### src/rtl/video_timing_pkg.sv
// Shared constants and phase type for the 720p raster timing generator.
package video_timing_pkg;

  localparam int unsigned CNT_W = 12;

  localparam int unsigned H_ACTIVE_720P = 1280;
  localparam int unsigned H_FP_720P     = 110;
  localparam int unsigned H_SYNC_720P   = 40;
  localparam int unsigned H_BP_720P     = 220;
  localparam int unsigned H_TOTAL_720P  = H_ACTIVE_720P + H_FP_720P + H_SYNC_720P + H_BP_720P;

  localparam int unsigned V_ACTIVE_720P = 720;
  localparam int unsigned V_FP_720P     = 5;
  localparam int unsigned V_SYNC_720P   = 5;
  localparam int unsigned V_BP_720P     = 20;
  localparam int unsigned V_TOTAL_720P  = V_ACTIVE_720P + V_FP_720P + V_SYNC_720P + V_BP_720P;

  // Both axes walk the same four phases in the same order.
  typedef enum logic [1:0] {
    PH_ACT  = 2'd0,
    PH_FP   = 2'd1,
    PH_SYNC = 2'd2,
    PH_BP   = 2'd3
  } phase_e;

  function automatic phase_e next_phase(input phase_e cur, input logic at_end);
    phase_e nxt;
    nxt = cur;
    if (at_end) begin
      unique case (cur)
        PH_ACT:  nxt = PH_FP;
        PH_FP:   nxt = PH_SYNC;
        PH_SYNC: nxt = PH_BP;
        PH_BP:   nxt = PH_ACT;
      endcase
    end
    return nxt;
  endfunction

endpackage

### src/rtl/sig_delay.sv
// Fixed-depth 3-bit register chain that aligns VDE/HSYNC/VSYNC with pixel data latency.
module sig_delay #(
  parameter int         DEPTH   = 1,
  parameter logic [2:0] RST_VAL = 3'b011
) (
  input  logic       clk,
  input  logic       rst,
  input  logic [2:0] d,
  output logic [2:0] q
);

  logic [2:0] stage [DEPTH];

  // NOTE: every stage is reset, not just the output, so no stale sync/DE pulse escapes after reset.
  always_ff @(posedge clk) begin
    if (rst) begin
      for (int i = 0; i < DEPTH; i++) stage[i] <= RST_VAL;
    end else begin
      stage[0] <= d;
      for (int i = 1; i < DEPTH; i++) stage[i] <= stage[i-1];
    end
  end

  assign q = stage[DEPTH-1];

endmodule

### src/rtl/video_timing_gen.sv
// Raster timing generator: H/V counters, phase FSMs, polarity-adjusted delayed syncs and frame tick.
module video_timing_gen
  import video_timing_pkg::*;
#(
  parameter int unsigned H_ACTIVE = H_ACTIVE_720P,
  parameter int unsigned H_FP     = H_FP_720P,
  parameter int unsigned H_SYNC   = H_SYNC_720P,
  parameter int unsigned H_BP     = H_BP_720P,
  parameter int unsigned V_ACTIVE = V_ACTIVE_720P,
  parameter int unsigned V_FP     = V_FP_720P,
  parameter int unsigned V_SYNC   = V_SYNC_720P,
  parameter int unsigned V_BP     = V_BP_720P,
  parameter bit          SYNC_POL = 1'b1,
  parameter int          PIPE_DLY = 1  // legal range 1..8
) (
  input  logic             clk,
  input  logic             rst,
  output logic [CNT_W-1:0] Set_X,
  output logic [CNT_W-1:0] Set_Y,
  output logic             RGB_VDE,
  output logic             RGB_HSYNC,
  output logic             RGB_VSYNC,
  output logic             frame_tick
);

  localparam int unsigned H_TOTAL = H_ACTIVE + H_FP + H_SYNC + H_BP;
  localparam int unsigned V_TOTAL = V_ACTIVE + V_FP + V_SYNC + V_BP;

  // Last counter value of each phase; the phase changes on the following clock.
  localparam logic [CNT_W-1:0] H_ACT_LAST  = CNT_W'(H_ACTIVE - 1);
  localparam logic [CNT_W-1:0] H_FP_LAST   = CNT_W'(H_ACTIVE + H_FP - 1);
  localparam logic [CNT_W-1:0] H_SYNC_LAST = CNT_W'(H_ACTIVE + H_FP + H_SYNC - 1);
  localparam logic [CNT_W-1:0] H_LAST      = CNT_W'(H_TOTAL - 1);
  localparam logic [CNT_W-1:0] V_ACT_LAST  = CNT_W'(V_ACTIVE - 1);
  localparam logic [CNT_W-1:0] V_FP_LAST   = CNT_W'(V_ACTIVE + V_FP - 1);
  localparam logic [CNT_W-1:0] V_SYNC_LAST = CNT_W'(V_ACTIVE + V_FP + V_SYNC - 1);
  localparam logic [CNT_W-1:0] V_LAST      = CNT_W'(V_TOTAL - 1);
  localparam logic [CNT_W-1:0] V_TICK_LINE = CNT_W'(V_ACTIVE);

  localparam logic [2:0] DLY_RST_VAL = {1'b0, ~SYNC_POL, ~SYNC_POL};

  logic [CNT_W-1:0] h_cnt;
  logic [CNT_W-1:0] v_cnt;
  logic             h_wrap;
  logic             v_wrap;
  phase_e           h_state, h_next;
  phase_e           v_state, v_next;
  logic             h_end;
  logic             v_end;
  logic             de_raw;
  logic             hs_raw;
  logic             vs_raw;
  logic [2:0]       dly_d;
  logic [2:0]       dly_q;

  assign h_wrap = (h_cnt == H_LAST);
  assign v_wrap = (v_cnt == V_LAST);

  // NOTE: sequential state uses non-blocking assignments so every register samples pre-edge values.
  always_ff @(posedge clk) begin
    if (rst) begin
      h_cnt <= '0;
      v_cnt <= '0;
    end else begin
      h_cnt <= h_wrap ? '0 : h_cnt + 1'b1;
      if (h_wrap) v_cnt <= v_wrap ? '0 : v_cnt + 1'b1;
    end
  end

  always_ff @(posedge clk) begin
    if (rst) begin
      h_state <= PH_ACT;
      v_state <= PH_ACT;
    end else begin
      h_state <= h_next;
      v_state <= v_next;
    end
  end

  // NOTE: defaults first keep this block purely combinational (no latches) whatever the case path.
  always_comb begin
    h_end = 1'b0;
    v_end = 1'b0;
    unique case (h_state)
      PH_ACT:  h_end = (h_cnt == H_ACT_LAST);
      PH_FP:   h_end = (h_cnt == H_FP_LAST);
      PH_SYNC: h_end = (h_cnt == H_SYNC_LAST);
      PH_BP:   h_end = h_wrap;
    endcase
    // Vertical phases only advance at the end of a line.
    unique case (v_state)
      PH_ACT:  v_end = h_wrap && (v_cnt == V_ACT_LAST);
      PH_FP:   v_end = h_wrap && (v_cnt == V_FP_LAST);
      PH_SYNC: v_end = h_wrap && (v_cnt == V_SYNC_LAST);
      PH_BP:   v_end = h_wrap && v_wrap;
    endcase
    h_next = next_phase(h_state, h_end);
    v_next = next_phase(v_state, v_end);
  end

  assign de_raw = (h_state == PH_ACT) && (v_state == PH_ACT);
  assign hs_raw = (h_state == PH_SYNC);
  assign vs_raw = (v_state == PH_SYNC);

  assign dly_d = {de_raw,
                  hs_raw ? SYNC_POL : ~SYNC_POL,
                  vs_raw ? SYNC_POL : ~SYNC_POL};

  sig_delay #(
    .DEPTH   (PIPE_DLY),
    .RST_VAL (DLY_RST_VAL)
  ) u_sig_delay (
    .clk (clk),
    .rst (rst),
    .d   (dly_d),
    .q   (dly_q)
  );

  assign Set_X = h_cnt;
  assign Set_Y = v_cnt;
  assign {RGB_VDE, RGB_HSYNC, RGB_VSYNC} = dly_q;

  // Start of vertical blanking, aligned with the counters rather than the delayed outputs.
  assign frame_tick = (h_cnt == '0) && (v_cnt == V_TICK_LINE);

endmodule

### config.mk
export PLATFORM = ihp-sg13g2
export DESIGN_NAME = video_timing_gen
export DESIGN_NICKNAME = d
export VERILOG_FILES = /design/src/rtl/video_timing_pkg.sv /design/src/rtl/sig_delay.sv /design/src/rtl/video_timing_gen.sv
export SDC_FILE = /design/constraint.sdc
export NUM_CORES = 1
export LEC_CHECK = 0
export ABC_CLOCK_PERIOD_IN_PS = 1150
export BUFFER_PORTS_ARGS = -buffer_cell sg13g2_buf_2
export CAP_MARGIN = 20
export CORE_MARGIN = 24
export CORE_UTILIZATION = 52
export CTS_BUF_LIST = sg13g2_buf_2
export DETAILED_ROUTE_END_ITERATION = 6
export PLACE_DENSITY = 0.84
export SYNTH_ARGS = -nofsm -noshare
export SYNTH_HDL_FRONTEND = slang
export SYNTH_HIERARCHICAL = 1
export SYNTH_SLANG_ARGS = --single-unit
### constraint.sdc
create_clock -name clk -period 1.15 [get_ports clk]
set_input_delay 0.115 -clock clk [delete_from_list [all_inputs] [get_ports clk]]
set_output_delay 0.115 -clock clk [all_outputs]
set_load 0.1 [all_outputs]
; ---- Word-level counts from Yosys, hierarchy flattened
; Memory sizes are Yosys's and may differ from the RTL's.
; Cells that the tools add are included.
[word_totals]
regBits = 28
ramBits = 3
input_bits = 2
elab_cells = 45
memories = 1
[memory_table]
columns = memory, words, word_bits, rd, rd_clocked_by_memory_dff, wr, line_no
row1 = u_sig_delay.stage, 1, 3, 1, 0, 1, sig_delay.sv:12  ; logic [2:0] stage [DEPTH];
[classes]
n_addsub = 2
eq_ne = 15
n_mux = 12
reduce_logical = 11
[op_table]
columns = op, count
row1 = $eq A12 B10 Y1 const B, 5
row2 = $eq A12 B11 Y1 const B, 4
row3 = $add A12 B1 Y12 const B, 2
row4 = $pmux W2 S4, 2
row5 = $logic_not A12 Y1, 1
row6 = $mux W12, 1
row7 = $eq A2 B2 Y1 const B, 4
row8 = $pmux W1 S4, 2
row9 = $logic_and A1 B1 Y1, 6
row10 = $mux W1, 6
row11 = $eq A2 B1 Y1 const B, 2
row12 = $logic_not A2 Y1, 2
row13 = $mux W3, 1
row14 = $reduce_or A3 Y1, 1
row15 = $reduce_or A2 Y1, 1

; ---- Longest topological paths before layout
; Gate-level depths: netlist (run 1).
[depth]
word_depth = 3
depth_mapped = 7

; ---- Modules after synthesis
; Netlist (run 1), hierarchy kept.
[by_module_without_submodules]
columns = module, instances, cells_each, area_each_um2, seq_area_each_um2
row1 = video_timing_gen, 1, 181, 2933.8, 1371.7
row2 = sig_delay, 1, 7, 181.4, 147.0

; ---- Least setup slack after synthesis (run 1)
; Ideal clock, no wire load.
[synth_path]
path_kind = reg2reg
from = register h_cnt[5] (netlist: Set_X[5])
to = register v_cnt[11] (netlist: Set_Y[11])
setup_time_ns = 0.124
t_arrival_ns = 1.493
slack_ns = -0.467
path_stages_with_launch = 8
n_path_buf = 1
period_less_slack_ns = 1.617
path_cell_list = dfrbpq_1 -> buf_8 -> nand4_1 -> or3_2 -> nor3_2 -> nand4_1 -> xor2_1 -> nor2_1
[synth_via]
elab_chain_cells = 1
[synth_rtl]
columns = element, line_no
row1 = "start, declared", video_timing_gen.sv:42  ; logic [CNT_W-1:0] h_cnt;
row2 = "start signal, assigned", video_timing_gen.sv:65  ; h_cnt <= h_wrap ? '0 : h_cnt + 1'b1;
row3 = $eq A12 B11 Y1, video_timing_gen.sv:56  ; assign h_wrap = (h_cnt == H_LAST);
row4 = "end signal, assigned", video_timing_gen.sv:66  ; if (h_wrap) v_cnt <= v_wrap ? '0 : v_cnt + 1'b1;
row5 = "end, declared", video_timing_gen.sv:43  ; logic [CNT_W-1:0] v_cnt;
; No other way between the ends.
; A chain may end at the register's enable or synchronous reset.

; ---- Worst setup path in the final report (run 1)
[layout_path]
from = register h_cnt[8] (netlist: Set_X[8])
to = output port frame_tick
[layout_via]
elab_chain_cells = 2
[layout_rtl]
columns = element, line_no
row1 = $logic_not A12 Y1, video_timing_gen.sv:124  ; assign frame_tick = (h_cnt == '0) && (v_cnt == V_TICK_LINE);
row2 = $logic_and A1 B1 Y1, video_timing_gen.sv:124
row3 = "end, declared", video_timing_gen.sv:23  ; output logic frame_tick
; No other way between the ends.

==> results of run 1 <==
## placed cells by master (no fill, tap or decap), types with 5 or more instances in the layout
master and count:
buf_2 46, buf_1 41, tiehi 31, dfrbpq_2 24, nor2_1 21, nand2_1 17, nor2_2 13, xor2_1 13
nand4_1 11, nor2b_1 9, xnor2_1 9, nand2b_1 8, nand3_1 8, dfrbpq_1 7, inv_1 6, nor4_1 6
o21ai_1 6, a21oi_1 5
## final cells by class
| type | count | area [um2] |
|---|---|---|
| flip-flops and latches | 31 | 1562 |
| multi-input cells | 145 | 1520 |
| clock inverters | 1 | 5.443 |
| repair buffers | 81 | 738.5 |
| inverters | 5 | 27.22 |
| clock buffers | 11 | 99.79 |
| fillers | 250 | 1372 |
| tie cells | 31 | 225.0 |
## report_power, final
group	switching, mW	internal, mW
sequential	0.00730	1.47
clock	0.250	0.188
combinational	0.0895	0.0411
total	0.347	1.70
## routing by layer
layer   up-vias  GRT usage  wire, um
Metal3       50    0.08552      2542
Metal1      862          -         -
Metal5        -          0         4
Metal2      694     0.1469      3481
Metal4        2          0       193
## cells by family (layout without fill, tap and decap cells)
group	count (synthesis)	in the layout	share of synthesized area
buffers and inverters	10	98	0.03669
AND/OR/NAND/NOR	108	108	0.3168
flip-flops	31	31	0.4875
XOR/XNOR	22	22	0.1025
other	2	31	0.004659
AO/OA/AOI/OAI	13	13	0.04017
multiplexers	2	2	0.01165
## metrics by stage
step	util	hold WS [ns]	setup WS [ns]	instance area, um2
2_1_floorplan	-	0.1678	-0.2472	3429
3_3_place_gp	0.7097	0.2637	-0.009389	3939
3_5_place_dp	0.7097	0.2664	-0.03475	3939
4_1_cts	0.7382	0.02364	-0.1752	4097
5_1_grt	0.7529	0.2964	-0.2377	4179
6_report	0.7529	0.2851	-0.1651	4179
## cell usage after synthesis
library cell | count | share of area
buf_2 | 1 | 0.0029
dfrbpq_1 | 31 | 0.49
nor2_2 | 1 | 0.0035
or4_2 | 1 | 0.0052
and2_1 | 2 | 0.0058
nand2_1 | 17 | 0.040
buf_8 | 3 | 0.023
nand2b_1 | 8 | 0.023
nor4_2 | 2 | 0.014
nand4_1 | 11 | 0.038
o21ai_1 | 6 | 0.017
nor3_1 | 1 | 0.0029
tiehi | 2 | 0.0047
a22oi_1 | 1 | 0.0035
nand3b_1 | 1 | 0.0041
xor2_1 | 13 | 0.061
inv_1 | 5 | 0.0087
or3_1 | 1 | 0.0041
nand3_1 | 8 | 0.023
nor4_1 | 6 | 0.021
a221oi_1 | 1 | 0.0047
nor2b_1 | 9 | 0.026
or2_1 | 2 | 0.0058
or3_2 | 1 | 0.0047
and3_1 | 2 | 0.0082
a21oi_1 | 5 | 0.015
and4_1 | 1 | 0.0047
mux2_1 | 2 | 0.012
nor2_1 | 33 | 0.077
xnor2_1 | 9 | 0.042
buf_1 | 1 | 0.0023
nor3_2 | 1 | 0.0052
## flip-flops by register name, summed over array words and instances, names as in the netlist
register,flops
Set_Y,12
h_state,2
Set_X,12
u_sig_delay/stage,3
v_state,2
## critical path, cell delays in order (launching register included)
cell and delay, ns:
dfrbpq_2 0.19, or4_2 0.25, nor2_2 0.07, and3_1 0.14, and4_2 0.20, buf_16 0.10
## worst min path at each step
stage	from	endpoint	depth (start not counted)
4_1_cts	rst	u_sig_delay/stage[0][0]$_SDFF_PP0_	2
3_3_place_gp	Set_X[0]$_SDFF_PP0_	Set_X[0]$_SDFF_PP0_	1
2_1_floorplan	rst	u_sig_delay/stage[0][0]$_SDFF_PP0_	1
3_5_place_dp	Set_X[0]$_SDFF_PP0_	Set_X[0]$_SDFF_PP0_	1
6_report	Set_X[0]$_SDFF_PP0_	Set_X[0]$_SDFF_PP0_	1
5_1_grt	Set_X[0]$_SDFF_PP0_	Set_X[0]$_SDFF_PP0_	1
## timing repair
item	in CTS	in global routing
endpoints found under the setup margin	11	28
resized for setup	1	4
hold endpoints to repair	0	1
setup buffers	6	5
hold buffers	0	1
pin swaps	10	7
==> summary.txt, run 1 <==
Outcome
  – Status: finished, violations left
  – Failing checks: negative setup slack

Synthesis
  – Netlist Area Pre-Place: 3115 um2
  – Syn Area/Cell: between 15 and 20 um2
  – Syn Inst Count: roughly 190
  – Number of synthesized register bits: 31
  – Register area share after synthesis: 0.4875
  – Synth Warn #: 4
  – Unique masters post-synth: 32

Clock tree
  – CTS sink cnt: 31
  – CTS buffer count: 9
  – Root buffer cell: buf_2
  – Clock Latency Late Sink: 0.25 ns
  – CTS max path bufs: 2
  – Worst-path clk slew: 0.05 ns
  – TritonCTS clock tree: done
  – CTS H-tree depth: 3

Setup path
  – Crit Path Class: register to output pin
  – Critical Path RT: just over 1 ns
  – Startpoint type of the worst setup path: register
  – CP Max Fanout: 2
  – Length in cells of the worst reg-to-reg path: 9
  – Worst r2r src: Set_X[8]$_SDFF_PP0_
  – CP startpoint: Set_X[8]$_SDFF_PP0_
  – Worst setup path end: frame_tick
  – Worst reg2reg endpoint: Set_Y[3]$_SDFFE_PP0P_
  – CP Capture Type: output pin
  – Reg2Reg Setup Slack: -0.12 ns
  – Critical path arrival: 1.20 ns

GRT
  – All-Layer GR Usage: 0.05632
  – Number of global-route vias before repair: ~1.6k
  – First-pass GRT wire length: slightly below 10000 um
  – Largest net degree at the start of global routing: 9
  – Initial antenna violation count: 0
  – Grt total ovfl: 0

Drt
  – Via count: around 1.6k
  – Antenna viol nets, final: 0
  – Vias per std cell: around 5.3
  – 1st-iter DRT viols: ~120
  – WL/cell: slightly above 20 um
  – DRC violations left: 0
  – Final wirelength: between 6000 and 7000 um
  – First-pass DRT Iterations: 4

Timing
  – Final hold violations: 0
  – Max_slew headroom: 0.8996
  – Worst slew pin tran: approximately 0.25 ns
  – Max Freq: 760.4 MHz
  – # setup viols final: 26
  – Worst Setup Slack, final: -0.1651 ns
  – RSZ-0062 raised after global routing: yes
  – Max-fanout violation count: 0
  – Crit share post-route: 1.144
  – Min Clock Period, post-route: about 1.3 ns
  – Setup TNS Final: -1.482 ns
  – Clock Skews: between 0.01 and 0.015 ns
  – Max-slew violations: 0

Min path
  – Worst min-delay path class: register to register

Finish
  – Ratio of cells with drive above 1 in the final layout: 0.3082
  – Final net count: between 300 and 400
  – Antenna fix cells: 0
  – Final Non-Filler Cells: between 300 and 400
  – Syn-to-layout area delta: 34.13%

Placed design
  – Placed cells: between 200 and 300
  – IO buf count: 29
  – RePlAce Congestion: 0.4992
  – DPL Wire Length: between 4000 and 5000 um

Power
  – Power density over the cells: around 490 nW/um2
  – Worst IR Drop VDD: approximately 4300 uV
  – Power Total: between 2 and 2.5 mW
  – LEAKAGE: 110.6 nW

Floorplanning
  – Row Count: 19
  – Die Wd: approximately 130 um
  – N_taps: 0
  – Core area: roughly 5600 um2
  – Chip Height: around 130 um
  – I/O Pins: 30
  – Starting density of the core: 0.5613
  – Die area: 15730 um2

Flow run
  – # Max-Cap Violations: 0
Note: power is estimated with default switching activity, not from simulation.
==> run 2, diff against run 1 <==
--- a/config.mk
+++ b/config.mk
@@ -12,6 +12,7 @@
 export CORE_UTILIZATION = 52
 export CTS_BUF_LIST = sg13g2_buf_2
 export DETAILED_ROUTE_END_ITERATION = 6
+export GPL_TIMING_DRIVEN = 0
 export PLACE_DENSITY = 0.84
 export SYNTH_ARGS = -nofsm -noshare
 export SYNTH_HDL_FRONTEND = slang
==> run 2 against run 1 <==
Compared with the run above:
- the run still ends with negative setup slack unresolved
- setup slack worse by 0.0017 ns
- final cell count fell by 3.3%
- die area unchanged
- cell area grew 1.5%
- wire length grew 7.8%
- maximum frequency decreased by 0.13%
- total power increased by 1.5%
- utilization increased by 1.1 points
- hold slack worse by 0.081 ns
- combinational power is 15% higher
- via count is 0.81% higher
- global-route usage up 0.31 points
- critical path type unchanged
- largest cell class unchanged
==> summary.txt, run 2 (synthesized netlist as in run 1, its figures left out) <==
Finish
  – Final net count: 295 (-3.6%)
  – Fillers: 220 (-12%)
  – Most common cell after layout, fill and taps aside: buf_2
  – Ratio of cells with drive above 1 in the final layout: 0.3729 (+0.06468)
  – Antenna fix cells: 0 (unchanged)
  – Commonest non-fill, non-tap cells in the layout: buf_2, tiehi, dfrbpq_2, buf_1, nor2_1
  – FF+latch area: 1562 um2 (unchanged)
  – Area of the multi-input gates: 1560 um2 (+2.6%)
  – Post-layout instance area: 4240 um2 (+1.5%)
  – Syn-to-layout area delta: 36.11%

Drt
  – 1st-iter DRT viols: 177 (+50%)
  – WL/cell: 22.73 um (+11%)
  – Vias per std cell: 5.495 (+4.2%)
  – Metal4 WL: 447 um (+130%)
  – Metal3 routed wirelength: 2634 um (+3.6%)
  – Metal2 wire length: 3622 um (+4.1%)
  – Via count: 1621 (+0.81%)
  – DRC violations left: 0 (unchanged)
  – Final wirelength: 6704 um (+7.8%)
  – First-pass DRT Iterations: 4 (unchanged)
  – Antenna viol nets, final: 0 (unchanged)
  – Top routing layer in use: Metal4

Timing
  – Clock Skews: 0.01120 ns (-0.001322 ns)
  – Crit share post-route: 1.145 (+0.001442)
  – Worst slew pin tran: 0.2203 ns (-0.03145 ns)
  – Max_slew headroom: 0.9121 (+0.01254)
  – Worst hold slack: 0.2038 ns (-0.08129 ns)
  – Setup TNS Final: -2.922 ns (-1.440 ns)
  – Final hold violations: 0 (unchanged)
  – Min Clock Period, post-route: 1.317 ns (+0.001658 ns)
  – RSZ-0062 raised after global routing: yes
  – Max-fanout violation count: 0 (unchanged)
  – Worst Setup Slack, final: -0.1668 ns (-0.001658 ns)
  – # setup viols final: 28 (+7.7%)
  – Max-slew violations: 0 (unchanged)
  – Max Freq: 759.4 MHz (-0.13%)

Placed design
  – Pre-CTS setup slack: -0.3503 ns (-0.3155 ns)
  – Placed inst area: 3729 um2 (-5.3%)
  – DPL Wire Length: 4528 um (-3.5%)
  – RePlAce Congestion: 0.5027 (+0.70%)
  – IO buf count: 29 (unchanged)

Clock tree
  – Root buffer cell: buf_2
  – TritonCTS clock tree: done
  – CTS max path bufs: 2 (unchanged)
  – Clock Latency Late Sink: 0.23 ns (-0.02 ns)
  – CTS H-tree depth: 3 (unchanged)
  – CTS buffer count: 9 (unchanged)
  – CTS sink cnt: 31 (unchanged)
  – Hold bufs inserted after CTS: 0 (unchanged)
  – Worst-path clk slew: 0.06 ns (about the same)

Outcome
  – Status: finished, violations left
  – Failing checks: negative setup slack

GRT
  – Largest net degree at the start of global routing: 9 (unchanged)
  – Grt total ovfl: 0 (unchanged)
  – All-Layer GR Usage: 0.05940 (+0.003082)
  – Number of global-route vias before repair: 1590 (-1.1%)
  – Initial antenna violation count: 0 (unchanged)
  – First-pass GRT wire length: 10400 um (+6.3%)

Floorplanning
  – I/O Pins: 30 (unchanged)
  – Chip Height: 125.4 um (unchanged)
  – Die area: 15730 um2 (unchanged)
  – Core area: 5550 um2 (unchanged)
  – Die Wd: 125.4 um (unchanged)
  – Row Count: 19 (unchanged)
  – N_taps: 0 (unchanged)
  – Starting density of the core: 0.5613 (unchanged)

Min path
  – Worst min-delay path class: input port to register

Setup path
  – Reg2Reg Setup Slack: -0.16 ns (-0.04 ns)
  – Critical path arrival: 1.20 ns (about the same)
  – Startpoint type of the worst setup path: register
  – CP Max Fanout: 2 (unchanged)
  – CP Capture Type: output pin
  – Critical Path RT: 1.03 ns (about the same)
  – Crit Path Class: register to output pin

Power
  – LEAKAGE: 114.5 nW (+3.5%)
  – Worst IR Drop VDD: 6806 uV (+57%)
  – Power density over the cells: 489.1 nW/um2 (about the same)

Flow run
  – # Max-Cap Violations: 0 (unchanged)
==> run 2: worst paths after layout <==
| check | endpoint | cells past startpoint | startpoint |
|---|---|---|---|
| max | frame_tick | 5 | Set_X[7]$_SDFF_PP0_ |
| min | u_sig_delay/stage[0][0]$_SDFF_PP0_ | 3 | rst |
| max reg2reg | Set_Y[7]$_SDFFE_PP0P_ | 8 | Set_X[7]$_SDFF_PP0_ |
| min reg2reg | Set_X[0]$_SDFF_PP0_ | 2 | Set_X[0]$_SDFF_PP0_ |
==> run 2: cell type report <==
| class | count | share of cell area |
|---|---|---|
| Sequential cell | 31 | 0.3684 |
| Clock buffer | 12 | 0.02567 |
| Tie cell | 31 | 0.05306 |
| Inverter | 5 | 0.006418 |
| Clock inverter | 1 | 0.001284 |
| Buffer | 5 | 0.02396 |
| Multi-Input combinational cell | 145 | 0.3680 |
| Timing Repair Buffer | 65 | 0.1532 |
==> run 2: critical path: stages, from the launching register on <==
cell and delay, ns:
dfrbpq_2 0.20, or4_2 0.26, nor2_2 0.08, and3_1 0.14, and4_2 0.20, buf_16 0.10
==> run 2: power by group <==
part | internal, mW | total [mW] | switching [mW]
Combinational | 0.0543 | 0.151 | 0.0962
Sequential | 1.47 | 1.47 | 0.00473
Clock | 0.205 | 0.452 | 0.247
Total | 1.73 | 2.07 | 0.348
==> run 2: layer usage <==
layer | vias to the layer above | global-route usage
Metal5 | - | 0
Metal4 | 0 | 0.002649
Metal3 | 69 | 0.08326
Metal2 | 711 | 0.1613
Metal1 | 841 | -
==> run 2: stage by stage <==
stage	power, mW	util	cells
floorplan	1.592	-	217
global placement	1.612	0.6653	246
detailed placement	1.618	0.6718	251
CTS	2.066	0.7470	290
global route	2.146	0.7640	295
finish	2.074	0.7640	295
==> run 2: repair_timing <==
action | in CTS | in global routing
setup buffers | 26 | 5
pin swaps | 15 | 5
resized for setup | 17 | 9
setup endpoints to repair | 23 | 28
gates cloned | 0 | 0
==> run 3, diff against run 2 <==
--- a/config.mk
+++ b/config.mk
@@ -6,7 +6,7 @@
 export NUM_CORES = 1
 export LEC_CHECK = 0
 export ABC_CLOCK_PERIOD_IN_PS = 1150
-export BUFFER_PORTS_ARGS = -buffer_cell sg13g2_buf_2
+export BUFFER_PORTS_ARGS = -buffer_cell sg13g2_buf_4
 export CAP_MARGIN = 20
 export CORE_MARGIN = 24
 export CORE_UTILIZATION = 52
@@ -14,6 +14,7 @@
 export DETAILED_ROUTE_END_ITERATION = 6
 export GPL_TIMING_DRIVEN = 0
 export PLACE_DENSITY = 0.84
+export SETUP_SLACK_MARGIN = 0.05
 export SYNTH_ARGS = -nofsm -noshare
 export SYNTH_HDL_FRONTEND = slang
 export SYNTH_HIERARCHICAL = 1
==> run 3 against run 2 <==
Compared with the run above:
- the flow still finishes with violations (negative setup slack)
- first-iteration DRC count down 11%
- utilization increased by 4.5 points
- via count up 4.2%
- setup slack is essentially flat
==> summary.txt, run 3 (synthesized netlist as in run 1, its figures left out) <==
Outcome
  – Status: finished, violations left
  – Failing checks: negative setup slack

Flow run
  – # Max-Cap Violations: 0 (unchanged)

Power
  – Power density over the cells: 465.5 nW/um2 (-4.8%)
  – LEAKAGE: 98.46 nW (-14%)
  – Worst IR Drop VDD: 7092 uV (+4.2%)

Floorplanning
  – Chip Height: 125.4 um (unchanged)
  – Die area: 15730 um2 (unchanged)
  – Die Wd: 125.4 um (unchanged)
  – I/O Pins: 30 (unchanged)
  – Row Count: 19 (unchanged)
  – N_taps: 0 (unchanged)
  – Core area: 5550 um2 (unchanged)
  – Starting density of the core: 0.5613 (unchanged)

Timing
  – # setup viols final: 26 (-7.1%)
  – Setup TNS Final: -2.532 ns (+0.3900 ns)
  – Worst Setup Slack, final: -0.1669 ns (-0.0001820 ns)
  – Max-slew violations: 0 (unchanged)
  – Max_slew headroom: 0.9135 (+0.001399)
  – Min Clock Period, post-route: 1.317 ns (+0.0001820 ns)
  – Clock Skews: 0.01272 ns (+0.001512 ns)
  – Crit share post-route: 1.145 (about the same)
  – Max-fanout violation count: 0 (unchanged)
  – Final hold violations: 0 (unchanged)
  – Max Freq: 759.3 MHz (about the same)
  – Worst slew pin tran: 0.2168 ns (-0.003507 ns)
  – RSZ-0062 raised after global routing: yes

Drt
  – 1st-iter DRT viols: 158 (-11%)
  – Antenna viol nets, final: 0 (unchanged)
  – Vias per std cell: 5.556 (+1.1%)
  – Via count: 1689 (+4.2%)
  – Final wirelength: 6842 um (+2.1%)
  – DRC violations left: 0 (unchanged)
  – First-pass DRT Iterations: 4 (unchanged)
  – WL/cell: 22.51 um (-0.96%)

Clock tree
  – TritonCTS clock tree: done
  – CTS H-tree depth: 3 (unchanged)
  – Root buffer cell: buf_2
  – CTS buffer count: 9 (unchanged)
  – Hold bufs inserted after CTS: 0 (unchanged)
  – CTS sink cnt: 31 (unchanged)
  – CTS max path bufs: 2 (unchanged)
  – Clock Latency Late Sink: 0.25 ns (+0.02 ns)
  – Worst-path clk slew: 0.06 ns (about the same)

Setup path
  – Crit Path Class: register to output pin
  – CP Max Fanout: 2 (unchanged)
  – Startpoint type of the worst setup path: register
  – Critical path arrival: 1.20 ns (about the same)
  – Critical Path RT: 1.03 ns (about the same)
  – CP Capture Type: output pin

Finish
  – Antenna fix cells: 0 (unchanged)
  – Commonest non-fill, non-tap cells in the layout: buf_1, tiehi, buf_4
  – Final Non-Filler Cells: 304 (+3.1%)
  – Most common cell after layout, fill and taps aside: buf_1
  – Ratio of cells with drive above 1 in the final layout: 0.3816 (+0.008698)
  – Final net count: 304 (+3.1%)
  – Syn-to-layout area delta: 44.09%

Placed design
  – RePlAce Congestion: 0.4982 (-0.90%)
  – DPL Wire Length: 4462 um (-1.5%)
  – IO buf count: 29 (unchanged)
  – Placed cells: 251 (unchanged)

GRT
  – First-pass GRT wire length: 10300 um (-0.89%)
  – All-Layer GR Usage: 0.05927 (-0.0001284)
  – Number of global-route vias before repair: 1623 (+2.1%)
  – Grt total ovfl: 0 (unchanged)
  – Largest net degree at the start of global routing: 9 (unchanged)
  – Initial antenna violation count: 0 (unchanged)

Min path
  – Worst min-delay path class: input port to register
[run 3: changes by cell type in the layout (fill, tap and decap cells not counted)]
cell | previous run | this run
buf_2 | 50 | 21
a21oi_1 | 4 | 2
nand2_1 | 13 | 12
a21oi_2 | 1 | 3
nand2_2 | 4 | 5
nor2_1 | 20 | 17
nor2_2 | 14 | 17
buf_1 | 24 | 33
buf_4 | 0 | 29
[run 3: cell type report]
cell class / instances / area (um2)
Buffer: 5 / 101.6
Multi-Input combinational cell: 145 / 1586
Tie cell: 31 / 225.0
Inverter: 5 / 27.22
Clock inverter: 1 / 5.443
Clock buffer: 12 / 108.9
Fill cell: 228 / 1061
Sequential cell: 31 / 1562
Timing Repair Buffer: 74 / 872.7
[run 3: worst max-delay path, stage by stage (launching register included)]
cell,delay (ns)
dfrbpq_2,0.21
or4_2,0.25
nor2_2,0.06
and3_1,0.13
and4_2,0.20
buf_16,0.10
[run 3: final timing paths]
| check | start | end | slack [ns] | cells past startpoint |
|---|---|---|---|---|
| max | Set_X[7]$_SDFF_PP0_ | frame_tick | -0.17 | 5 |
| min | rst | u_sig_delay/stage[0][1]$_SDFF_PP0_ | 0.17 | 3 |
| max reg2reg | Set_X[7]$_SDFF_PP0_ | Set_Y[3]$_SDFFE_PP0P_ | -0.16 | 9 |
| min reg2reg | Set_X[0]$_SDFF_PP0_ | Set_X[0]$_SDFF_PP0_ | 0.35 | 2 |
[run 3: what timing repair did]
item	in CTS	in global routing
gates resized for setup	21	13
setup buffers	35	7
endpoints found under the setup margin	28	28
pin swaps	18	7
[run 3: per-layer routing]
metal | GRT usage | vias to the layer above | routed length, um
Metal5 | 0 | - | 24
Metal4 | 0.0008829 | 3 | 553
Metal3 | 0.08665 | 84 | 2692
Metal2 | 0.1580 | 739 | 3571
Metal1 | - | 863 | -
[run 3: report_power, final]
group,total [mW],internal [mW],switching [mW]
Clock,0.466,0.205,0.260
Sequential,1.47,1.47,0.00581
Combinational,0.152,0.0583,0.0935
[run 3: through the flow]
step | hold slack, ns | util | area (um2) | total power, mW | setup slack [ns]
after floorplan | 0.1678 | - | 3429 | 1.592 | -0.2472
after global placement | 0.2831 | 0.6937 | 3850 | 1.618 | -0.1414
after detailed placement | 0.3368 | 0.7002 | 3886 | 1.623 | -0.3254
after CTS | 0.1665 | 0.7875 | 4371 | 2.085 | -0.1635
after global routing | 0.1427 | 0.8088 | 4489 | 2.159 | -0.2676
final | 0.1682 | 0.8088 | 4489 | 2.089 | -0.1669
